## config.mk

```make
export PLATFORM = ihp-sg13g2
export DESIGN_NAME = ram_sp_arbiter
export DESIGN_NICKNAME = d
export VERILOG_FILES = /design/src/rtl/ram_sp_arbiter.sv
export SDC_FILE = /design/constraint.sdc
export NUM_CORES = 1
export LEC_CHECK = 0
export CAP_MARGIN = 20
export CORE_MARGIN = 25
export CORE_UTILIZATION = 57
export CTS_CLUSTER_DIAMETER = 60
export CTS_CLUSTER_SIZE = 6
export DETAILED_ROUTE_END_ITERATION = 8
export DONT_BUFFER_PORTS = 1
export HOLD_SLACK_MARGIN = 0.1
export MAX_ROUTING_LAYER = Metal4
export PLACE_DENSITY = 0.86
export SYNTH_ARGS = -nofsm -noshare
export SYNTH_HDL_FRONTEND = slang
export SYNTH_SLANG_ARGS = --single-unit
```

## constraint.sdc

```tcl
create_clock -name clk -period 0.8 [get_ports clk]
set_clock_uncertainty 0.05 [all_clocks]
set_input_delay 0.04 -clock clk [delete_from_list [all_inputs] [get_ports clk]]
set_output_delay 0.04 -clock clk [all_outputs]
set_load 0.005 [all_outputs]
```

## src/rtl/ram_sp_arbiter.sv

```systemverilog
// Round-robin arbiter for two requesters sharing one single-port RAM.
// Runs a full-depth init sweep after reset, then serves A and B and routes read data back.
module ram_sp_arbiter #(
    parameter int MEM_WIDTH  = 16,
    parameter int MEM_DEPTH  = 1024,
    parameter int ADDR_SIZE  = 10,
    parameter int RD_LATENCY = 2,
    parameter logic [MEM_WIDTH-1:0] INIT_VALUE = '0
) (
    input  logic                 clk,
    input  logic                 rst,

    input  logic                 a_req,
    input  logic                 a_we,
    input  logic [ADDR_SIZE-1:0] a_addr,
    input  logic [MEM_WIDTH-1:0] a_wdata,
    output logic                 a_gnt,
    output logic                 a_rvalid,
    output logic [MEM_WIDTH-1:0] a_rdata,
    output logic                 a_rparity,

    input  logic                 b_req,
    input  logic                 b_we,
    input  logic [ADDR_SIZE-1:0] b_addr,
    input  logic [MEM_WIDTH-1:0] b_wdata,
    output logic                 b_gnt,
    output logic                 b_rvalid,
    output logic [MEM_WIDTH-1:0] b_rdata,
    output logic                 b_rparity,

    output logic                 init_done,

    output logic                 ram_blk_select,
    output logic                 ram_wr_en,
    output logic                 ram_rd_en,
    output logic                 ram_addr_en,
    output logic                 ram_dout_en,
    output logic [ADDR_SIZE-1:0] ram_addr,
    output logic [MEM_WIDTH-1:0] ram_din,
    input  logic [MEM_WIDTH-1:0] ram_dout,
    input  logic                 ram_parity
);

    localparam logic [0:0] ST_INIT = 1'b0;
    localparam logic [0:0] ST_RUN  = 1'b1;

    localparam logic ID_A = 1'b0;
    localparam logic ID_B = 1'b1;

    localparam logic [ADDR_SIZE-1:0] INIT_LAST = ADDR_SIZE'(MEM_DEPTH - 1);

    logic [0:0]            r_state;
    logic [ADDR_SIZE-1:0]  r_init_cnt;
    logic                  r_init_done;
    logic                  r_last_grant;
    logic [RD_LATENCY-1:0] r_rd_vld_pipe;
    logic [RD_LATENCY-1:0] r_rd_id_pipe;

    logic w_run;
    logic w_init;
    logic w_gnt_a;
    logic w_gnt_b;
    logic w_rd_accept;
    logic w_rd_id;
    logic w_ret_vld;
    logic w_ret_id;

    // Outputs are gated by rst so every control pin shows its idle value while reset is held.
    assign w_init = (r_state == ST_INIT) && !rst;
    assign w_run  = (r_state == ST_RUN)  && !rst;

    // On a tie, the requester that did not win last time takes the slot.
    assign w_gnt_a = w_run && a_req && (!b_req || (r_last_grant == ID_B));
    assign w_gnt_b = w_run && b_req && (!a_req || (r_last_grant == ID_A));

    assign w_rd_accept = (w_gnt_a && !a_we) || (w_gnt_b && !b_we);
    assign w_rd_id     = w_gnt_b ? ID_B : ID_A;

    assign w_ret_vld = r_rd_vld_pipe[RD_LATENCY-1] && !rst;
    assign w_ret_id  = r_rd_id_pipe[RD_LATENCY-1];

    always_comb begin
        ram_blk_select = 1'b0;
        ram_wr_en      = 1'b0;
        ram_rd_en      = 1'b0;
        ram_addr       = '0;
        ram_din        = '0;
        if (w_init) begin
            ram_blk_select = 1'b1;
            ram_wr_en      = 1'b1;
            ram_addr       = r_init_cnt;
            ram_din        = INIT_VALUE;
        end else if (w_gnt_a) begin
            ram_blk_select = 1'b1;
            ram_wr_en      = a_we;
            ram_rd_en      = !a_we;
            ram_addr       = a_addr;
            ram_din        = a_wdata;
        end else if (w_gnt_b) begin
            ram_blk_select = 1'b1;
            ram_wr_en      = b_we;
            ram_rd_en      = !b_we;
            ram_addr       = b_addr;
            ram_din        = b_wdata;
        end
    end

    always_ff @(posedge clk) begin
        if (rst) begin
            r_state      <= ST_INIT;
            r_init_cnt   <= '0;
            r_init_done  <= 1'b0;
            r_last_grant <= ID_B;
        end else begin
            case (r_state)
                ST_INIT: begin
                    r_init_cnt <= r_init_cnt + 1'b1;
                    if (r_init_cnt == INIT_LAST) begin
                        r_state     <= ST_RUN;
                        r_init_done <= 1'b1;
                    end
                end
                default: begin
                    if (w_gnt_a) begin
                        r_last_grant <= ID_A;
                    end else if (w_gnt_b) begin
                        r_last_grant <= ID_B;
                    end
                end
            endcase
        end
    end

    // Read-return tracker: one slot per cycle of RAM latency; valid is cleared by reset, id is not.
    always_ff @(posedge clk) begin
        if (rst) begin
            r_rd_vld_pipe <= '0;
        end else begin
            r_rd_vld_pipe[0] <= w_rd_accept;
            for (int i = 1; i < RD_LATENCY; i++) begin
                r_rd_vld_pipe[i] <= r_rd_vld_pipe[i-1];
            end
        end
    end

    always_ff @(posedge clk) begin
        r_rd_id_pipe[0] <= w_rd_id;
        for (int i = 1; i < RD_LATENCY; i++) begin
            r_rd_id_pipe[i] <= r_rd_id_pipe[i-1];
        end
    end

    assign a_gnt     = w_gnt_a;
    assign b_gnt     = w_gnt_b;
    assign a_rvalid  = w_ret_vld && (w_ret_id == ID_A);
    assign b_rvalid  = w_ret_vld && (w_ret_id == ID_B);
    assign a_rdata   = ram_dout;
    assign b_rdata   = ram_dout;
    assign a_rparity = ram_parity;
    assign b_rparity = ram_parity;
    assign init_done = r_init_done && !rst;

    assign ram_addr_en = 1'b0;
    assign ram_dout_en = 1'b1;

endmodule

```

After elaboration in Yosys (flattened, before gate mapping)
Cells that the tools add are included.
{ "word_totals": {"ff_bits": 17, "latch_bits": 0, "ram_bits": 0, "romBits": 0, "in_bits": 75, "out_inout_bits": 70, "memories": 0} }
{ "op_classes": {"addsub": 1, "mul": 0, "n_div": 0, "magnitude_cmp": 0, "n_eq_ne": 1, "shifts": 0, "n_mux": 19, "n_bitwise": 3, "n_reduce_logical": 23} }
{ "op_table": {"columns": ["cell", "count"], "rows": [
  ["16-bit two-way mux", 3],
  ["10-bit two-way mux", 3],
  ["1-bit two-way mux", 13],
  ["1-bit logical AND", 12],
  ["10-bit by 1-bit adder with 10-bit output (second input constant)", 1],
  ["10-bit == test (second input constant)", 1],
  ["1-bit zero test", 5],
  ["2-bit AND reduction", 2],
  ["1-bit logical OR", 3],
  ["1-bit inverter", 3],
  ["2-bit nonzero test", 1]
]} }

Depth between registers and ports, before layout
{ "depth": {"depth_word": 7, "depth_mapped": 7, "mapped_depth_nobuf": 4} }

Least setup slack after synthesis
Ideal clock, no wire load.
{ "synth_path": {"path_kind": "register to register", "startpoint": "reg r_state", "endpoint": "reg r_init_cnt[9]", "setup_ns": 0.124, "arrival_ns": 0.728, "setup_slack_ns": -0.102, "stages_incl_launch_ff": 6, "n_path_buf": 1, "period_less_slack_ns": 0.902, "path_cell_list": "dfrbpq_1 -> buf_16 -> nand2b_2 -> nor4_2 -> xnor2_1 -> nor2_1"} }
{ "synth_rtl": {"columns": ["element", "line_no", "rtl"], "rows": [
  ["from (decl)", "52", "logic [0:0] r_state;"],
  ["from (signal assigned)", "110", "r_state <= ST_INIT;"],
  ["from (signal assigned)", "119", "r_state <= ST_RUN;"],
  ["to (signal assigned)", "117", "r_init_cnt <= r_init_cnt + 1'b1;"],
  ["to (decl)", "53", "logic [ADDR_SIZE-1:0] r_init_cnt;"]
]} }

==> impl_metrics.json <==
{
  "tns_ps": -10000,
  "htreeDepth": 2,
  "antenna_found_initial": 0,
  "peakVddDrop_uv": 4530,
  "p_leak_nw": 90.6,
  "wl_per_cell_um": 37.4,
  "violations": "negative hold slack, negative setup slack",
  "die_y_um": 116,
  "drv_fanout": 0,
  "final_area_um2": 3270,
  "grt_max_degree": 21,
  "rsz0062_at_grt": "true",
  "final_antenna_net_count": 0,
  "cts_tree": "done",
  "vias": 1487,
  "utilization_pct": 77.9,
  "dpl_cell_area_um2": 2440,
  "tap_cells": 0,
  "critPathKind": "register to register",
  "setup_ws_ps": -303,
  "hp-class": "input pin to register",
  "ys_warn_count": 1,
  "gr-total-overflow": 0,
  "core_region_area_um2": 4190,
  "fin_crit_sh_pct": 138,
  "max_freq_mhz": 906,
  "clock_path_buffers": 2,
  "hold_slack_ps": -146,
  "drtIter0Drc": 149,
  "startpoint_type": "register",
  "initial_core_util_pct": 59.1,
  "final_nets": 319,
  "route.metal4.wl_um": 813,
  "grtUsageTotal_pct": 11.5,
  "layout_commonest_cell": "buf_1",
  "die_w_um": 116,
  "worst-endpoint-required_ps": 820,
  "grt_pass1_vias": 1459,
  "postCtsHoldBufs": 21,
  "num_rows": 17,
  "finalSetupViolations": 45,
  "synth_cell_types": 31,
  "status": "finished, violations left",
  "numPortBuffers": 0,
  "period_minus_slack_ps": 1100,
  "slowest_stage": "dfrbpq_2",
  "numCtsBuffers": 5,
  "synthToLayoutAreaGrowth_pct": 31.8,
  "layout_common_cells": "29 x buf_1, 27 x a22oi_1, 21 x inv_1, 21 x dlygate4sd3_1, 18 x tiehi",
  "path_max_fanout": 4,
  "cellPowerDensity_nw_per_um2": 512,
  "drive_gt1_share_pct": 24.9,
  "cts_root_buf": "buf_2",
  "viasPerCell": 6.07,
  "path_common_cell": "buf_2",
  "routabilityCongestion": 0.774,
  "drt_first_pass_iters": 4,
  "n_antenna_cell": 0,
  "slew_headroom_pct": 92.0,
  "clk_pin_slew_worst_paths_ps": 60,
  "ios": 145,
  "grt_pass1_wl_um": 12000,
  "syn_inst": 191,
  "end_kind": "register",
  "dieArea_um2": 13400,
  "clock_latency_ps": 190,
  "hold_viol": 14,
  "drc": 0,
  "worst_pin_slew_ps": 200,
  "syn_avg_cell_area_um2": 13.0,
  "cp_cell_sequence": "buf_1, buf_2, nand2b_2, nor3_2, buf_2, xnor2_1, nor2_1",
  "cts.sinks": 17,
  "finalMaxSlewViolations": 0,
  "wl_metal3_um": 3390,
  "totalWireLength_um": 9160,
  "crit_arrival_ps": 1120,
  "ys_seq_area_share_pct": 33.6,
  "dp_hpwl_um": 5590,
  "syn_area_um2": 2480,
  "max_stage_delay_ps": 210,
  "synth-seq-cells": 17,
  "wl_metal2_um": 4960,
  "cap_violations": 0
}
==> worst paths after layout <==
path	cells past startpoint	startpoint	to	slack [ps]
worst max-delay path	7	r_state	r_init_cnt[6]	-300
worst min-delay path	1	rst	r_init_cnt[4]	-150
worst max register to register	7	r_state	r_init_cnt[6]	-300
worst min register to register	0	r_rd_id_pipe[0]	r_rd_id_pipe[1]	160
==> final cells by class <==
cell class	instances	area, µm²
multi-input cells	105	1130
repair buffers	75	982
fillers	156	925
flip-flops and latches	17	842
tie cells	19	138
inverters	21	120
clock buffers	5	45.4
clock inverters	3	16.3
==> metal layers <==
metal | global-route usage [%] | vias up | share of wire (%)
Metal2 | 23.2 | 699 | 54
Metal3 | 10.9 | 95 | 37
Metal1 | - | 693 | -
Metal4 | 0.442 | 0 | 8.9
Metal5 | - | - | 0
==> synth_stat cells <==
| cell type | n | area, µm² |
|---|---|---|
| buf_1 | 38 | 276 |
| a22oi_1 | 27 | 293 |
| nand2_1 | 24 | 174 |
| inv_1 | 20 | 109 |
| dfrbpq_1 | 17 | 833 |
| nor2_1 | 13 | 94.3 |
| buf_8 | 5 | 118 |
| xnor2_1 | 5 | 72.6 |
| nor3_1 | 4 | 36.3 |
| a21o_1 | 3 | 38.1 |
| nand3_1 | 3 | 27.2 |
| nor2b_1 | 3 | 27.2 |
| xor2_1 | 3 | 43.5 |
| a21oi_1 | 2 | 18.1 |
| a21oi_2 | 2 | 29.0 |
| and2_1 | 2 | 18.1 |
| nand2b_1 | 2 | 18.1 |
| nand3b_1 | 2 | 25.4 |
| nand4_1 | 2 | 21.8 |
| nor4_2 | 2 | 43.5 |
| o21ai_1 | 2 | 18.1 |
| buf_16 | 1 | 45.4 |
| buf_2 | 1 | 9.07 |
| buf_4 | 1 | 14.5 |
| inv_2 | 1 | 7.26 |
| nand2b_2 | 1 | 14.5 |
| nor2b_2 | 1 | 12.7 |
| nor3_2 | 1 | 16.3 |
| nor4_1 | 1 | 10.9 |
| tiehi | 1 | 7.26 |
| tielo | 1 | 7.26 |
==> worst max-delay path: cells and delay by family, from the launching register on <==
family | cells | cell delay (ps)
AND/OR/NAND/NOR | 3 | 370
buffers and inverters | 3 | 270
flip-flops | 1 | 210
XOR/XNOR | 1 | 80
==> timing repair <==
| item | in CTS | in global routing |
|---|---|---|
| pin swaps | 20 | 23 |
| endpoints found under the setup margin | 42 | 46 |
| resized for setup | 25 | 22 |
| setup buffers | 17 | 7 |
| endpoints found under the hold margin | 53 | 16 |
==> power by group <==
| part | internal, mW | switching [mW] |
|---|---|---|
| clock | 0.136 | 0.203 |
| sequential | 1.15 | 0.00681 |
| combinational | 0.0937 | 0.0823 |
| total | 1.38 | 0.292 |
==> stage by stage <==
stage               std cells  total power [mW]  hold WS [ps]  worst slack [ps]
floorplan                 208              1.27          70.8             -53.0
global placement          194              1.24          30.0             -88.0
detailed placement        194              1.24          30.0              -185
CTS                       240              1.65          -139              -253
global route              245              1.72          -148              -371
finish                    245              1.67          -146              -303
==> logic make-up after synthesis <==
family / after synthesis / share of synthesized area, %
DFF: 17 / 33.6
xor gates and xnor gates: 8 / 4.68
buffers and inverters: 67 / 23.3
other: 2 / 0.585
and+or+nand+nor: 61 / 21.8
AOI/OAI and AO/OA: 36 / 16.0
==> state kept, by name, summed over array words and instances, names as in the netlist <==
name           count
r_last_grant       1
r_state            1
r_rd_vld_pipe      2
r_rd_id_pipe       2
r_init_done        1
r_init_cnt        10
No activity file was read; power rests on OpenSTA's default activity.
